[config.mk]
export PLATFORM = ihp-sg13g2
export DESIGN_NAME = mem_stage
export DESIGN_NICKNAME = d
export VERILOG_FILES = /design/src/rtl/mem_stage_pkg.sv /design/src/rtl/pipe_reg.sv /design/src/rtl/mem_stage.sv
export SDC_FILE = /design/constraint.sdc
export NUM_CORES = 1
export LEC_CHECK = 0
export BUFFER_PORTS_ARGS = -buffer_cell sg13g2_buf_4
export CAP_MARGIN = 15
export CORE_MARGIN = 30
export CORE_UTILIZATION = 54
export DETAILED_ROUTE_END_ITERATION = 8
export HOLD_SLACK_MARGIN = 0.12
export PLACE_DENSITY = 0.9
export RECOVER_POWER = 25
export SKIP_LAST_GASP = 1
export SLEW_MARGIN = 20
export SYNTH_ARGS = -nofsm -noshare
export SYNTH_HDL_FRONTEND = slang
export SYNTH_HIERARCHICAL = 1
export SYNTH_SLANG_ARGS = --single-unit
export TNS_END_PERCENT = 5
[constraint.sdc]
create_clock -name clk -period 2.1 [get_ports clk]
set_input_delay 0.21 -clock clk [delete_from_list [all_inputs] [get_ports clk]]
set_output_delay 0.21 -clock clk [all_outputs]
set_load 0.01 [all_outputs]
[src/rtl/mem_stage_pkg.sv]
// Shared definitions for the MEM pipeline stage: FSM encoding, timeout
// default and the packed layouts of the EX/MEM and MEM/WB registers.
package mem_stage_pkg;

  typedef enum logic [1:0] {
    S_IDLE  = 2'd0,
    S_WAIT  = 2'd1,
    S_FAULT = 2'd2
  } mem_state_e;

  localparam int TIMEOUT_DEFAULT = 16;
  localparam int CNT_W           = 4;

  typedef struct packed {
    logic        valid;
    logic [15:0] alu_res;
    logic [15:0] rt;
    logic        mem_read;
    logic        mem_write;
    logic        mem_to_reg;
    logic        reg_write;
    logic [2:0]  write_reg;
  } exmem_t;

  typedef struct packed {
    logic        valid;
    logic [15:0] write_back;
    logic        reg_write;
    logic [2:0]  write_reg;
  } memwb_t;

endpackage

[src/rtl/pipe_reg.sv]
// Generic pipeline register: loads d_i when en_i is high, clears
// asynchronously on rst_n low.
module pipe_reg #(
  parameter int W = 8
) (
  input  logic         clk,
  input  logic         rst_n,
  input  logic         en_i,
  input  logic [W-1:0] d_i,
  output logic [W-1:0] q_o
);

  logic [W-1:0] data_q;

  // Enabled capture with asynchronous clear.
  always_ff @(posedge clk or negedge rst_n) begin
    if (!rst_n) begin
      data_q <= '0;
    end else if (en_i) begin
      data_q <= d_i;
    end
  end

  assign q_o = data_q;

endmodule

[src/rtl/mem_stage.sv]
// MEM pipeline stage: EX/MEM register, data-memory request FSM with
// timeout fault, and MEM/WB register feeding writeback and forwarding.
//
// Memory handshake: mem_req is held high for the whole WAIT state with
// mem_wr/mem_addr/mem_wdata stable; the access completes on the rising
// edge where mem_ack is 1. mem_ack is ignored whenever mem_req is 0.
module mem_stage
  import mem_stage_pkg::*;
#(
  parameter int TIMEOUT = TIMEOUT_DEFAULT
) (
  input  logic        clk,
  input  logic        rst_n,
  input  logic        ex_valid,
  input  logic [15:0] ex_ALURes,
  input  logic [15:0] ex_rt,
  input  logic        ex_memRead,
  input  logic        ex_memWrite,
  input  logic        ex_memToReg,
  input  logic        ex_regWrite,
  input  logic [2:0]  ex_writeReg,
  output logic        mem_req,
  output logic        mem_wr,
  output logic [15:0] mem_addr,
  output logic [15:0] mem_wdata,
  input  logic [15:0] mem_rdata,
  input  logic        mem_ack,
  output logic        stall,
  output logic [15:0] exmem_ALURes,
  output logic [2:0]  exmem_writeReg,
  output logic        exmem_regWrite,
  output logic        exmem_memRead,
  output logic        memwb_valid,
  output logic [15:0] memwb_writeBack,
  output logic [2:0]  memwb_writeReg,
  output logic        memwb_regWrite,
  output logic        err,
  output mem_state_e  dbg_state_o
);

  mem_state_e       state_q, state_d;
  logic [CNT_W-1:0] cnt_q, cnt_d;
  logic             err_q, err_d;
  exmem_t           exmem_d, exmem_q;
  memwb_t           memwb_d, memwb_q;

  logic in_wait, load_ex, ex_is_mem, ex_starts_wait, ex_misaligned;
  logic timeout_hit, exmem_misaligned;

  assign in_wait        = (state_q == S_WAIT);
  assign stall          = (in_wait && !mem_ack) || (state_q == S_FAULT);
  assign load_ex        = !stall;
  assign ex_is_mem      = ex_valid && (ex_memRead || ex_memWrite);
  // Odd addresses never reach memory; they only raise err.
  assign ex_starts_wait = load_ex && ex_is_mem && !ex_ALURes[0];
  assign ex_misaligned  = load_ex && ex_is_mem && ex_ALURes[0];
  assign timeout_hit    = in_wait && !mem_ack && (cnt_q == CNT_W'(TIMEOUT - 1));
  assign exmem_misaligned = exmem_q.valid && (exmem_q.mem_read || exmem_q.mem_write)
                            && exmem_q.alu_res[0];

  // Pack the EX inputs into the EX/MEM register image.
  always_comb begin
    exmem_d            = '0;
    exmem_d.valid      = ex_valid;
    exmem_d.alu_res    = ex_ALURes;
    exmem_d.rt         = ex_rt;
    exmem_d.mem_read   = ex_memRead;
    exmem_d.mem_write  = ex_memWrite;
    exmem_d.mem_to_reg = ex_memToReg;
    exmem_d.reg_write  = ex_regWrite;
    exmem_d.write_reg  = ex_writeReg;
  end

  pipe_reg #(.W($bits(exmem_t))) u_exmem (
    .clk   (clk),
    .rst_n (rst_n),
    .en_i  (load_ex),
    .d_i   (exmem_d),
    .q_o   (exmem_q)
  );

  // Next state, wait counter and sticky error.
  always_comb begin
    state_d = state_q;
    cnt_d   = cnt_q;
    err_d   = err_q | ex_misaligned;
    unique case (state_q)
      S_IDLE: begin
        if (ex_starts_wait) begin
          state_d = S_WAIT;
          cnt_d   = '0;
        end
      end
      S_WAIT: begin
        if (mem_ack) begin
          state_d = ex_starts_wait ? S_WAIT : S_IDLE;
          cnt_d   = '0;
        end else if (timeout_hit) begin
          state_d = S_FAULT;
          err_d   = 1'b1;
        end else begin
          cnt_d = cnt_q + 1'b1;
        end
      end
      S_FAULT: state_d = S_FAULT;
      default: state_d = S_IDLE;
    endcase
  end

  // FSM, counter and error registers.
  always_ff @(posedge clk or negedge rst_n) begin
    if (!rst_n) begin
      state_q <= S_IDLE;
      cnt_q   <= '0;
      err_q   <= 1'b0;
    end else begin
      state_q <= state_d;
      cnt_q   <= cnt_d;
      err_q   <= err_d;
    end
  end

  // MEM/WB image: a bubble whenever stalled or the access was misaligned.
  always_comb begin
    memwb_d = '0;
    if (!stall && exmem_q.valid && !exmem_misaligned) begin
      memwb_d.valid      = 1'b1;
      memwb_d.write_back = (exmem_q.mem_read && exmem_q.mem_to_reg) ? mem_rdata
                                                                    : exmem_q.alu_res;
      memwb_d.reg_write  = exmem_q.reg_write;
      memwb_d.write_reg  = exmem_q.write_reg;
    end
  end

  pipe_reg #(.W($bits(memwb_t))) u_memwb (
    .clk   (clk),
    .rst_n (rst_n),
    .en_i  (1'b1),
    .d_i   (memwb_d),
    .q_o   (memwb_q)
  );

  assign mem_req   = in_wait;
  assign mem_wr    = in_wait && exmem_q.mem_write;
  assign mem_addr  = in_wait ? exmem_q.alu_res : 16'h0000;
  assign mem_wdata = in_wait ? exmem_q.rt      : 16'h0000;

  assign exmem_ALURes   = exmem_q.alu_res;
  assign exmem_writeReg = exmem_q.write_reg;
  assign exmem_regWrite = exmem_q.valid && exmem_q.reg_write;
  assign exmem_memRead  = exmem_q.valid && exmem_q.mem_read;

  assign memwb_valid     = memwb_q.valid;
  assign memwb_writeBack = memwb_q.write_back;
  assign memwb_writeReg  = memwb_q.write_reg;
  assign memwb_regWrite  = memwb_q.valid && memwb_q.reg_write;

  assign err         = err_q;
  assign dbg_state_o = state_q;

endmodule

# Yosys cells after proc, flatten, opt, wreduce, memory -nomap -nowiden
# Index checks and enable logic that the tools add are counted.
[op_classes]
add_sub_neg = 1
eq_ne = 6
mux = 16
bitwise = 1
n_reduce_logical = 26
[op_table]
columns = ["op", "count"]
rows = [
  ["2-to-1 mux 16 bit", 3],
  ["2-to-1 mux 21 bit", 1],
  ["logical AND 1 bit", 15],
  ["2-to-1 mux 4 bit", 3],
  ["one-hot mux 4 bit (2 select lines)", 1],
  ["2-to-1 mux 2 bit", 3],
  ["one-hot mux 2 bit (3 select lines)", 1],
  ["adder 4 x 1 -> 4 bit (second input constant)", 1],
  ["== test 4 bit (second input constant)", 1],
  ["logical NOT 1 bit", 4],
  ["2-to-1 mux 1 bit", 4],
  ["logical OR 1 bit", 3],
  ["!= test 3 x 2 -> 1 bit (second input constant)", 1],
  ["!= test 3 bit (second input constant)", 1],
  ["AND reduction 3 bit", 1],
  ["== test 2 x 1 -> 1 bit (second input constant)", 1],
  ["== test 2 bit (second input constant)", 1],
  ["logical NOT 2 bit", 1],
  ["!= test 2 bit (second input constant)", 1],
  ["AND reduction 2 bit", 1],
  ["nonzero test 2 bit", 1],
  ["OR 1 bit", 1],
]
[totals]
reg_bits = 68
input_bits = 59
output_inout_bits = 80
elab_cells = 55

# Longest topological paths before layout
# Gate-level depths: netlist (run 1).
[logic_depth]
word_depth = 10
ltp_mapped = 7
depth_no_buf = 6

# By module
# The synthesis (run 1) kept the hierarchy.
[by_module_without_submodules]
columns = ["module", "n_inst", "cells_each", "area_per_inst_um2"]
rows = [
  ["pipe_reg (u_exmem)", 1, 85, 2912.1],
  ["mem_stage", 1, 147, 1645.6],
  ["pipe_reg (u_memwb)", 1, 44, 1502.3],
]

# Least setup slack after synthesis (run 1)
# Ideal clock, no wire load.
[synth_timing]
kind = "register -> register"
startpoint = "register state_q[1] (netlist: dbg_state_o[1])"
endpoint = "register u_memwb.data_q[18] (netlist: u_memwb/q_o[18])"
arrival_ns = 0.920
slack_ns = 1.062
stages_incl_launch_ff = 8
cell_sequence = "dfrbpq_1 -> inv_2 -> mux2_2 -> nand3_1 -> buf_8 -> buf_16 -> a21oi_2 -> mux2_2"
[synth_rtl]
columns = ["element", "line_no", "text"]
rows = [
  ["start, declared", "mem_stage.sv:41", "mem_state_e state_q, state_d;"],
  ["start signal, assigned", "mem_stage.sv:117", "state_q <= state_d;"],
  ["end signal, assigned", "pipe_reg.sv:20", "data_q <= d_i;"],
  ["end, declared", "pipe_reg.sv:13", "logic [W-1:0] data_q;"],
]

# Worst setup path in the final report (run 1)
[layout_timing]
startpoint = "register state_q[0] (netlist: dbg_state_o[0])"
endpoint = "output port mem_addr[7]"
[layout_between]
elab_chain_cells = 2
[layout_lines]
columns = ["element", "line_no", "text"]
rows = [
  ["== test 2 x 1 -> 1 bit", "mem_stage.sv:50", "assign in_wait = (state_q == S_WAIT);"],
  ["2-to-1 mux 16 bit", "mem_stage.sv:145", "assign mem_addr = in_wait ? exmem_q.alu_res : 16'h0000;"],
  ["end, declared", "mem_stage.sv:24", "output logic [15:0] mem_addr,"],
]
# Every way passes these cells.

==> impl_results.md, run 1 <==
- Outcome: complete, but fails checks
- Failing checks: max-fanout violations
- Normalized max-slew margin: a little under nine tenths
- Final setup violation count: 0
- Initial antenna violation count: 0
- Pwr dens: around 390 mW/mm^2
- Number of remaining DRC errors: 0
- Total gr overflow: 0
- Final worst slack: slightly above 0.4 ns
- Worst setup path category: flip-flop to output pin
- Area leader, netlist: dfrbpq_1
- Fin Setup TNS: 0 ns
- Routed WL: roughly 16000 um
- Die area: about 0.028 mm^2
- WL/cell: 33.02 um
- Synthesized area: about 0.006 mm^2
- Distinct cells, synth: 26
- Worst slew pin tran: around 0.37 ns
- RSZ-0062 raised after global routing: no
- Startpoint types: flip-flop
- CORE AREA: between 0.01 and 0.015 mm^2
- Die width: 165.9 um
- Worst Hold Class: primary input to flip-flop
- Drt first pass iters: 4
- Final core occ: about four fifths
- First-pass GRT wire length: ~24000 um
- Inserted Diodes: 0
- Leakage Power: 222.2 nW
- Mean Syn Cell Area: ~22 um^2
- Sequential share of the synthesized area: between 50 and 60%
- Crit path top cell by count: buf_1
- R2R Path Start: dbg_state_o[1]$_DFFE_PN0P_
- R2R depth: 6
- FF+latch count, synth: between 60 and 70
- DR vias/cell: ~5.6
- Routed Antenna Nets: 0
- Clock skew: approximately 0.0052 ns
- Synth top cells by count: dfrbpq_1 (68), mux2_1 (60), and2_1 (42)
- Ratio of cells with drive above 1 in the final layout: between 20 and 30%
- CP Max Fanout: 8
- Area grow syn2layout: 44.46%
- Hold Startpoint: mem_ack
- H-tree lvl count: 4
- Hold Path Cell Cnt: 3
- Worst R2R End: u_exmem/q_o[34]$_DFFE_PN0P_
- Most frequent cell after synthesis: dfrbpq_1
- Pre-CTS setup slack: between 0.6 and 0.7 ns
- Max-slew violations: 0
- RePlAce Congestion: about 0.57
- Worst Setup End Kind: output pin
- Maximum clock rate: just under 0.6 GHz
- Metal4 wire len: between 200 and 250 um
- Final period utilization: about 81%
- Total track usage: a little under 8%
- WL Metal3: a little over 6000 um
- Minimum clock period: 1.694 ns
- Detail Placement HPWL: roughly 13000 um
- Num CTS Buffers: 17
- IO buf count: ~140
- Root Driver: buf_4
- Final net count: 546
- Initial core utilization: a little under three fifths
- Clk pin slew, worst setup/hold paths: ~0.04 ns
- Num rows: 27
- Max incr delay on CP: about 0.33 ns
- Number of global-route vias before repair: about 2900
- Peak VDD IR: about 4400 uV
- Synth top area share: a little over half
- CP required: about 1.9 ns
- Via count: between 2000 and 3000
- Clk Latency, worst-skew pair: between 0.3 and 0.4 ns
- CTS tree: done
- Top FF cell, synth: dfrbpq_1
- Gate Count Post-Synth: around 280
- Post-CTS Setup Bufs: 0
- Largest net degree at the start of global routing: 17
- Max clock buf depth: 2
- Clock Sinks: 68
- YS warnings: 5
- Max-cap violations: 0
- Length of routed wiring on Metal2: between 10000 and 15000 um
- Max-fanout violation count: 1
- I/O pins: around 140
- Cell at the slowest stage of the critical path: nor2b_1
- WP data arrival: between 1 and 1.5 ns
- R2r setup slk: about 0.6 ns
- Tapcells: 0
- Fin Hold WS: ~0.14 ns
- Largest cells by area after synthesis: dfrbpq_1 (55%), mux2_1 (18%), and2_1 (6.3%)
- Hold EP: cnt_q[3]$_DFFE_PN0P_
- Fill cells: 369
- Crit path cell chain: nor2b_1 > buf_1 > buf_1 > and2_1 > buf_4
- Chip Height: 165.9 um
- Initial drt markers: 201
- Final hold viol count: 0
-- state kept, by name (all words and copies together), names as in the netlist --
name	flops
dbg_state_o	2
u_memwb/q_o	21
u_exmem/q_o	40
err	1
cnt_q	4
-- metrics by stage --
stage               total power, W  area (um^2)  cells
floorplan                 0.002213         6075    278
global placement          0.002466         7833    427
detailed placement        0.002486         7833    427
CTS                       0.003490         8960    497
global route              0.003555         8754    497
finish                    0.003448         8754    497
-- critical path: cells and delay by family (launching register included) --
family | cells | cell delay, ns
AND/OR/NAND/NOR | 2 | 0.47
buffers and inverters | 3 | 0.44
flip-flops | 1 | 0.25
-- worst max path at each step --
stage | from | end | depth (start not counted) | slack, ns
2_1_floorplan | dbg_state_o[1]$_DFFE_PN0P_ | u_memwb/q_o[18]$_DFFE_PN0P_ | 7 | 1.06
3_3_place_gp | mem_ack | u_memwb/q_o[16]$_DFFE_PN0P_ | 7 | 0.69
3_5_place_dp | mem_ack | u_memwb/q_o[10]$_DFFE_PN0P_ | 7 | 0.62
4_1_cts | dbg_state_o[0]$_DFFE_PN0P_ | mem_addr[7] | 5 | 0.39
5_1_grt | dbg_state_o[0]$_DFFE_PN0P_ | mem_addr[7] | 5 | 0.25
6_report | dbg_state_o[0]$_DFFE_PN0P_ | mem_addr[7] | 5 | 0.41
-- cells by family (layout without fill, tap and decap cells) --
logic type / Yosys count / in the layout / share of synthesized area (%)
flip-flops: 68 / 68 / 54.97
other: 1 / 3 / 0.1198
multiplexers: 62 / 62 / 18.62
AO/OA/AOI/OAI: 29 / 29 / 5.329
buffers and inverters: 23 / 242 / 8.024
AND/OR/NAND/NOR: 93 / 93 / 12.93
-- layout make-up --
type,count,area (um^2),share of cell area (%)
Sequential cell,68,3331,38.05
Timing Repair Buffer,206,2665,30.45
Multi-Input combinational cell,184,2234,25.51
Clock buffer,17,391.9,4.477
Clock inverter,12,65.32,0.7461
Inverter,7,45.36,0.5181
Tie cell,3,21.77,0.2487
-- per-layer routing --
layer | vias up | share of wire [%] | global-route usage, %
Metal1 | 1417 | - | -
Metal2 | 1336 | 61 | 22.83
Metal3 | 52 | 37 | 10.32
Metal4 | 0 | 1.2 | 0
Metal5 | - | 0 | 0
-- what timing repair did --
item,4_1_cts,5_1_grt
hold endpoints to repair,44,0
setup endpoints to repair,0,0
hold buffers,41,0
gates resized for setup,0,0
-- layout by cell type, fill, tap and decap left out, types with 3 or more instances in the layout --
| master | Yosys | final |
|---|---|---|
| dfrbpq_1 | 68 | 68 |
| o21ai_1 | 6 | 6 |
| inv_1 | 5 | 17 |
| nor2_1 | 4 | 4 |
| mux2_1 | 60 | 61 |
| tiehi | 1 | 3 |
| a21oi_1 | 11 | 11 |
| nand2_1 | 35 | 35 |
| dlygate4sd3_1 | 0 | 41 |
| buf_1 | 5 | 55 |
| dlygate4sd2_1 | 0 | 4 |
| buf_8 | 1 | 16 |
| buf_4 | 0 | 107 |
| a21oi_2 | 10 | 10 |
| nand3_1 | 5 | 5 |
| and2_1 | 42 | 42 |
-- where the power goes --
group / internal (W) / total, W / switching, W
Combinational: 0.000310 / 0.000541 / 0.000231
Clock: 0.000590 / 0.000963 / 0.000372
Sequential: 0.00188 / 0.00194 / 0.0000627
Total: 0.00278 / 0.00345 / 0.000667
(Power assumes the default switching activity.)
==> inputs of run 2 (changes only) <==
--- a/config.mk
+++ b/config.mk
@@ -8,10 +8,10 @@
 export BUFFER_PORTS_ARGS = -buffer_cell sg13g2_buf_4
 export CAP_MARGIN = 15
 export CORE_MARGIN = 30
-export CORE_UTILIZATION = 54
+export CORE_UTILIZATION = 45
 export DETAILED_ROUTE_END_ITERATION = 8
 export HOLD_SLACK_MARGIN = 0.12
-export PLACE_DENSITY = 0.9
+export PLACE_DENSITY = 0.8
 export RECOVER_POWER = 25
 export SKIP_LAST_GASP = 1
 export SLEW_MARGIN = 20
==> constraint.sdc (replaced) <==
create_clock -name clk -period 1.49 [get_ports clk]
set_input_delay 0.149 -clock clk [delete_from_list [all_inputs] [get_ports clk]]
set_output_delay 0.149 -clock clk [all_outputs]
set_load 0.01 [all_outputs]
==> run 2 against run 1 <==
Net effect:
- the flow still finishes with violations (max-fanout violations)
- critical endpoint is now mem_addr[12]
- clock power increased by 39%
- global-route usage down 0.97 points
- first-iteration DRC count shrank 23%
- critical path type unchanged
- non-clock buffer count rose by 23
- setup slack got worse by 0.31 ns
- core utilization down 10 points
- total power increased by 43%
==> impl_results.md, run 2 (same netlist as run 1, synthesis figures left out) <==
- Switching share of total power: 18.66% (was 19.34%)
- Max incr delay on CP: 0.22 ns (was 0.33 ns)
- CORE AREA: 0.01312 mm^2 (was 0.01078 mm^2)
- Comb pwr share: 17.1% (was 15.7%)
- Minimum clock period: 1.398 ns
- Seq pwr share: 55.7% (was 56.4%)
- Chip Height: 176.0 um (was 165.9 um)
- Final period utilization: roughly 94%
- Multi-input logic area: 0.002239 mm^2 (was 0.002234 mm^2)
- Outcome: complete, but fails checks (unchanged)
- Detail Placement HPWL: 12150 um (was 12640 um)
- Max-slew violations: 0 (unchanged)
- Final core occ: 70.87% (was 81.23%)
- Clk pin slew, worst setup/hold paths: 0.03 ns (was 0.04 ns)
- CP bufs+invs: 4 (was 3)
- Clk pwr share: 27.2% (was 27.9%)
- Clk Latency, worst-skew pair: 0.33 ns (about the same)
- Maximum clock rate: approximately 0.72 GHz
- Final hold viol count: 0 (unchanged)
- R2r setup slk: 0.12 ns (was 0.59 ns)
- Sw Pwr: 0.0009187 W (was 0.0006667 W)
- H-tree lvl count: 4 (unchanged)
- Max-cap violations: 0 (unchanged)
- Crit path cell chain: nor2b_2 > buf_4 > buf_2 > buf_8 > and2_1 > buf_4 (was nor2b_1 > buf_1 > buf_1 > and2_1 > buf_4)
- Number of global-route vias before repair: 2978 (was 2911)
- Die width: 176.0 um (was 165.9 um)
- Most frequent cells in the layout: buf_4 (139), dfrbpq_1 (67), mux2_1 (60) (was buf_4 (107), dfrbpq_1 (68), mux2_1 (61))
- Fill cells: 543 (was 369)
- Clock Sinks: 68 (unchanged)
- Final setup violation count: 0 (unchanged)
- Startpoint types: flip-flop (unchanged)
- Top delay family on crit path: buffers and inverters (was simple AND/OR/NAND/NOR gates)
- CTS tree: done (unchanged)
- Tapcells: 0 (unchanged)
- First-pass GRT wire length: 23180 um (was 23820 um)
- Worst R2R End: u_memwb/q_o[17]$_DFFE_PN0P_ (was u_exmem/q_o[34]$_DFFE_PN0P_)
- Failing checks: max-fanout violations (unchanged)
- Number of remaining DRC errors: 0 (unchanged)
- Die area: 0.03099 mm^2 (was 0.02753 mm^2)
- WL/cell: 30.20 um (was 33.02 um)
- Area grow syn2layout: 53.41% (was 44.46%)
- DR vias/cell: 5.329 (was 5.644)
- Max clock buf depth: 2 (unchanged)
- Largest register FFs: 40 (unchanged)
- Num rows: 30 (was 27)
- Initial antenna violation count: 0 (unchanged)
- Max-fanout violation count: 1 (unchanged)
- RePlAce Congestion: 0.5430 (was 0.5667)
- Worst Hold Class: primary input to asynchronous set/reset pin (was primary input to flip-flop)
- CP endpoint: mem_addr[12] (was mem_addr[7])
- Routed Antenna Nets: 0 (unchanged)
- Worst setup startpoint: dbg_state_o[0]$_DFFE_PN0P_ (unchanged)
- Peak VDD IR: 10950 uV (was 4427 uV)
- Initial drt markers: 155 (was 201)
- I/O pins: 139 (unchanged)
- Root Driver: buf_4 (unchanged)
- Leakage Power: 343.1 nW (was 222.2 nW)
- WP data arrival: 1.25 ns (was 1.48 ns)
- Cell depth of the worst setup path: 6 (was 5)
- Via count: 2771 (was 2805)
- Final net count: 569 (was 546)
- Fin Setup TNS: 0 ns (unchanged)
- Normalized max-slew margin: 85.63% (was 85.19%)
- Largest net degree at the start of global routing: 17 (unchanged)
- Initial core utilization: 46.20% (was 56.23%)
- R2R depth: 6 (unchanged)
- Total gr overflow: 0 (unchanged)
- RSZ-0062 raised after global routing: no (unchanged)
- Register area: 0.003333 mm^2 (was 0.003331 mm^2)
- Num CTS Buffers: 17 (unchanged)
- Pwr dens: 529.7 mW/mm^2 (was 393.8 mW/mm^2)
- CP required: 1.34 ns (was 1.89 ns)
- Commonest non-fill, non-tap cell in the layout: buf_4 (unchanged)
- Ratio of cells with drive above 1 in the final layout: 33.65% (was 27.57%)
- CP Max Fanout: 8 (unchanged)
- Worst setup path category: flip-flop to output pin (unchanged)
- R2R Path Start: dbg_state_o[1]$_DFFE_PN0P_ (unchanged)
- IO buf count: 138 (unchanged)
- Worst slew pin tran: 0.3602 ns (was 0.3713 ns)
- Worst Setup End Kind: output pin (unchanged)
- Clock skew: 0.002446 ns (was 0.005192 ns)
- Inserted Diodes: 0 (unchanged)
- Fin Hold WS: 0.2418 ns (was 0.1364 ns)
- Routed WL: 15700 um (was 16410 um)
- Internal power: 0.004005 W (was 0.002781 W)
- Drt first pass iters: 4 (unchanged)
- Total track usage: 6.961% (was 7.927%)
- Cell at the slowest stage of the critical path: dfrbpq_2 (was nor2b_1)
- Crit path top cell by count: buf_4 (was buf_1)
-- run 2: cell types whose count changed in the layout (fill, tap and decap cells not counted), sizes merged --
cell         before  now
buf             178  189
dlygate4sd2       4    0
dlygate4sd3      41   57
-- run 2: power groups by stage --
| stage | combinational (W) | sequential [W] | clock [W] |
|---|---|---|---|
| 3_3_place_gp | 0.000725 | 0.00276 | 0 |
| 6_report | 0.000840 | 0.00275 | 0.00134 |
| 3_5_place_dp | 0.000736 | 0.00277 | 0 |
| 5_1_grt | 0.000902 | 0.00276 | 0.00144 |
| 4_1_cts | 0.000843 | 0.00275 | 0.00137 |
| 2_1_floorplan | 0.000362 | 0.00276 | 0 |
-- run 2: layout make-up --
class	instances	share of cell area (%)
inverter	7	0.4879
clock buffer	17	4.215
timing repair buffer	229	34.43
multi-input combinational	184	24.08
tie	3	0.2342
sequential	68	35.85
clock inverter	12	0.7026
-- run 2: what timing repair did --
action                                 CTS  global route
hold buffers                            56             1
gates resized for setup                  4             0
pin swaps                                0             0
setup endpoints to repair               13             8
setup buffers                            1             0
endpoints found under the hold margin   59             1
-- run 2: how the worst min path moves through the flow --
stage	from	to	slack [ns]	depth (start not counted)
finish	rst_n	u_exmem/q_o[21]$_DFFE_PN0P_	0.24	2
global route	rst_n	u_exmem/q_o[21]$_DFFE_PN0P_	0.26	2
CTS	mem_rdata[14]	u_memwb/q_o[18]$_DFFE_PN0P_	0.12	4
detailed placement	cnt_q[2]$_DFFE_PN0P_	cnt_q[2]$_DFFE_PN0P_	0.31	2
global placement	cnt_q[2]$_DFFE_PN0P_	cnt_q[2]$_DFFE_PN0P_	0.30	2
floorplan	rst_n	cnt_q[0]$_DFFE_PN0P_	0.25	0
-- run 2: metal layers --
layer	GRT usage, %	routed length, um	vias to the layer above
Metal1	-	-	1458
Metal2	19.25	9426	1275
Metal3	9.686	6050	38
Metal4	0	227	0
Metal5	0	0	-
-- run 2: per-stage QoR --
| step | total power, W | instance area, um^2 | std cells | setup WS [ns] |
|---|---|---|---|---|
| finish | 0.004924 | 9297 | 520 | 0.09214 |
| global route | 0.005107 | 9297 | 520 | 0.001008 |
| CTS | 0.004957 | 9295 | 520 | 0.003201 |
| detailed placement | 0.003503 | 7894 | 434 | 0.1007 |
| global placement | 0.003485 | 7880 | 432 | 0.1915 |
| floorplan | 0.003119 | 6075 | 278 | 0.4523 |
==> inputs of run 3 (changes only) <==
--- a/config.mk
+++ b/config.mk
@@ -7,7 +7,7 @@
 export LEC_CHECK = 0
 export BUFFER_PORTS_ARGS = -buffer_cell sg13g2_buf_4
 export CAP_MARGIN = 15
-export CORE_MARGIN = 30
+export CORE_MARGIN = 20
 export CORE_UTILIZATION = 45
 export DETAILED_ROUTE_END_ITERATION = 8
 export HOLD_SLACK_MARGIN = 0.12
==> run 3 against run 2 <==
Net effect:
- via count down 0.58%
- sequential power about the same
- sequential share of layout area up 0.21 points
- critical path type is now primary input to output pin
- die area down 21%
- the run still ends with max-fanout violations unresolved
- design area down 0.62%
- setup slack worse by 0.0089 ns
==> impl_results.md, run 3 (same netlist as run 1, synthesis figures left out) <==
- Outcome: complete, but fails checks (unchanged)
- Failing checks: max-fanout violations (unchanged)
- I/O pins: 139 (unchanged)
- CP bufs+invs: 5 (was 4)
- Top delay family on crit path: buffers and inverters (unchanged)
- Max-slew violations: 0 (unchanged)
- Final worst slack: 0.08328 ns (was 0.09214 ns)
- Finished Layout Cells: 517 (was 520)
- Total track usage: 8.167% (was 6.961%)
- Worst slew pin tran: 0.2323 ns (was 0.3602 ns)
- Num CTS Buffers: 17 (unchanged)
- Cell depth of the worst setup path: 7 (was 6)
- Crit path top cell by count: buf_4 (unchanged)
- Pre-CTS setup slack: 0.2084 ns (was 0.1007 ns)
- Chip Height: 156.0 um (was 176.0 um)
- Worst setup path category: primary input to output pin (was flip-flop to output pin)
- CORE AREA: 0.01268 mm^2 (was 0.01312 mm^2)
- R2R depth: 5 (was 6)
- Clock Sinks: 68 (unchanged)
- Routed WL: 14550 um (was 15700 um)
- Num rows: 29 (was 30)
- Clk pin slew, worst setup/hold paths: 0.03 ns (about the same)
- Initial core utilization: 47.79% (was 46.20%)
- Worst Hold Class: primary input to flip-flop (was primary input to asynchronous set/reset pin)
- IO buf count: 138 (unchanged)
- Cells after DPL: 430 (was 434)
- Largest net degree at the start of global routing: 17 (unchanged)
- CTS tree: done (unchanged)
- First-pass GRT wire length: 21830 um (was 23180 um)
- Max incr delay on CP: 0.36 ns (was 0.22 ns)
- Startpoint types: primary input (was flip-flop)
- Via count: 2755 (was 2771)
- Max-fanout violation count: 1 (unchanged)
- Detail Placement HPWL: 11140 um (was 12150 um)
- Die width: 156.0 um (was 176.0 um)
- Ratio of cells with drive above 1 in the final layout: 30.75% (was 33.65%)
- Final setup violation count: 0 (unchanged)
- Max-cap violations: 0 (unchanged)
- Leakage Power: 314.6 nW (was 343.1 nW)
- RePlAce Congestion: 0.5313 (was 0.5430)
- CP required: 1.34 ns (about the same)
- Pwr dens: 530.0 mW/mm^2 (was 529.7 mW/mm^2)
- Normalized max-slew margin: 90.74% (was 85.63%)
- Final hold viol count: 0 (unchanged)
- RSZ-0062 raised after global routing: no (unchanged)
- Minimum clock period: 1.407 ns (was 1.398 ns)
- Clock skew: 0.002733 ns (was 0.002446 ns)
- Routed Antenna Nets: 0 (unchanged)
- Drt first pass iters: 4 (unchanged)
- Cell at the slowest stage of the critical path: dlygate4sd3_1 (was dfrbpq_2)
- Hold Path Cell Cnt: 4
- H-tree lvl count: 4 (unchanged)
- Largest register FFs: 40 (unchanged)
- Clk Latency, worst-skew pair: 0.32 ns (was 0.33 ns)
- Die area: 0.02435 mm^2 (was 0.03099 mm^2)
- DR vias/cell: 5.329 (about the same)
- Final net count: 566 (was 569)
- Metal4 wire len: 112 um (was 227 um)
- Initial antenna violation count: 0 (unchanged)
- WL Metal3: 5607 um (was 6050 um)
- Initial drt markers: 108 (was 155)
- Total gr overflow: 0 (unchanged)
- Design Area, Final: 0.009239 mm^2 (was 0.009297 mm^2)
- Area grow syn2layout: 52.46% (was 53.41%)
- WP data arrival: 1.26 ns (was 1.25 ns)
- Final period utilization: 94.41% (was 93.82%)
- Root Driver: buf_4 (unchanged)
- Maximum clock rate: 0.7109 GHz (was 0.7154 GHz)
- Area post-placement: 0.007878 mm^2 (was 0.007894 mm^2)
- Fin Hold WS: 0.1356 ns (was 0.2418 ns)
- Length of routed wiring on Metal2: 8825 um (was 9426 um)
- Peak VDD IR: 7339 uV (was 10950 uV)
- Worst Setup End Kind: output pin (unchanged)
- Number of global-route vias before repair: 2998 (was 2978)
- CP Max Fanout: 8 (unchanged)
- Inserted Diodes: 0 (unchanged)
- Tapcells: 0 (unchanged)
- WL/cell: 28.13 um (was 30.20 um)
- Crit path cell chain: dlygate4sd3_1 > buf_4 > nand2b_2 > mux2_2 > buf_1 > inv_1 > buf_4 (was nor2b_2 > buf_4 > buf_2 > buf_8 > and2_1 > buf_4)
- Most frequent cells in the layout: buf_4 (123), dfrbpq_1 (68), mux2_1 (60) (was buf_4 (139), dfrbpq_1 (67), mux2_1 (60))
- Max clock buf depth: 2 (unchanged)
- Number of remaining DRC errors: 0 (unchanged)
- Commonest non-fill, non-tap cell in the layout: buf_4 (unchanged)
- Fin Setup TNS: 0 ns (unchanged)
[run 3: cell count changes in the layout (fill, tap and decap cells not counted), sizes merged]
cell,delta
dlygate4sd2,+11
buf,-14
[run 3: final timing paths]
kind	start	to	slack, ns
min in group asynchronous	rst_n	u_exmem/q_o[38]$_DFFE_PN0P_	0.42
hold / removal	mem_rdata[14]	u_memwb/q_o[18]$_DFFE_PN0P_	0.14
setup reg to reg	dbg_state_o[1]$_DFFE_PN0P_	u_exmem/q_o[16]$_DFFE_PN0P_	0.19
hold reg to reg	err$_DFF_PN0_	err$_DFF_PN0_	0.32
max in group asynchronous	rst_n	u_memwb/q_o[19]$_DFFE_PN0P_	0.58
setup / recovery	mem_ack	stall	0.08
[run 3: stage by stage]
step	power, W	utilization (%)
floorplan	0.003119	-
global placement	0.003478	62.13
detailed placement	0.003496	62.13
CTS	0.004937	73.17
global route	0.005059	72.86
finish	0.004897	72.86
[run 3: tightest hold or removal path: cells and delay by family]
kind            cells  cell delay, ns
buf+inv             1            0.06
compound gates      1            0.05
simple gates        1            0.04
mux                 1            0.12
[run 3: layout make-up]
class                           count  area, um^2
Timing Repair Buffer              226        3144
Sequential cell                    68        3331
Clock buffer                       17       391.9
Tie cell                            3       21.77
Multi-Input combinational cell    184        2239
Clock inverter                     12       65.32
Inverter                            7       45.36
Fill cell                         521        3442
[run 3: report_power, final]
part | total (W) | internal (W) | switching, W
clock | 0.00134 | 0.000831 | 0.000508
sequential | 0.00274 | 0.00265 | 0.0000882
combinational | 0.000818 | 0.000504 | 0.000314
[run 3: metal layers]
| metal | part of all wire [%] | up-vias | global-route usage, % |
|---|---|---|---|
| Metal1 | - | 1448 | - |
| Metal2 | 61 | 1279 | 23.06 |
| Metal3 | 39 | 28 | 11.09 |
| Metal4 | 0.77 | 0 | 0 |
| Metal5 | 0 | - | 0 |
[run 3: what timing repair did]
action                                  CTS  global route
setup buffers                             1             0
resized for setup                         1             1
hold endpoints to repair                 58             0
hold buffers                             57             0
cloned                                    0             0
endpoints found under the setup margin   18             1
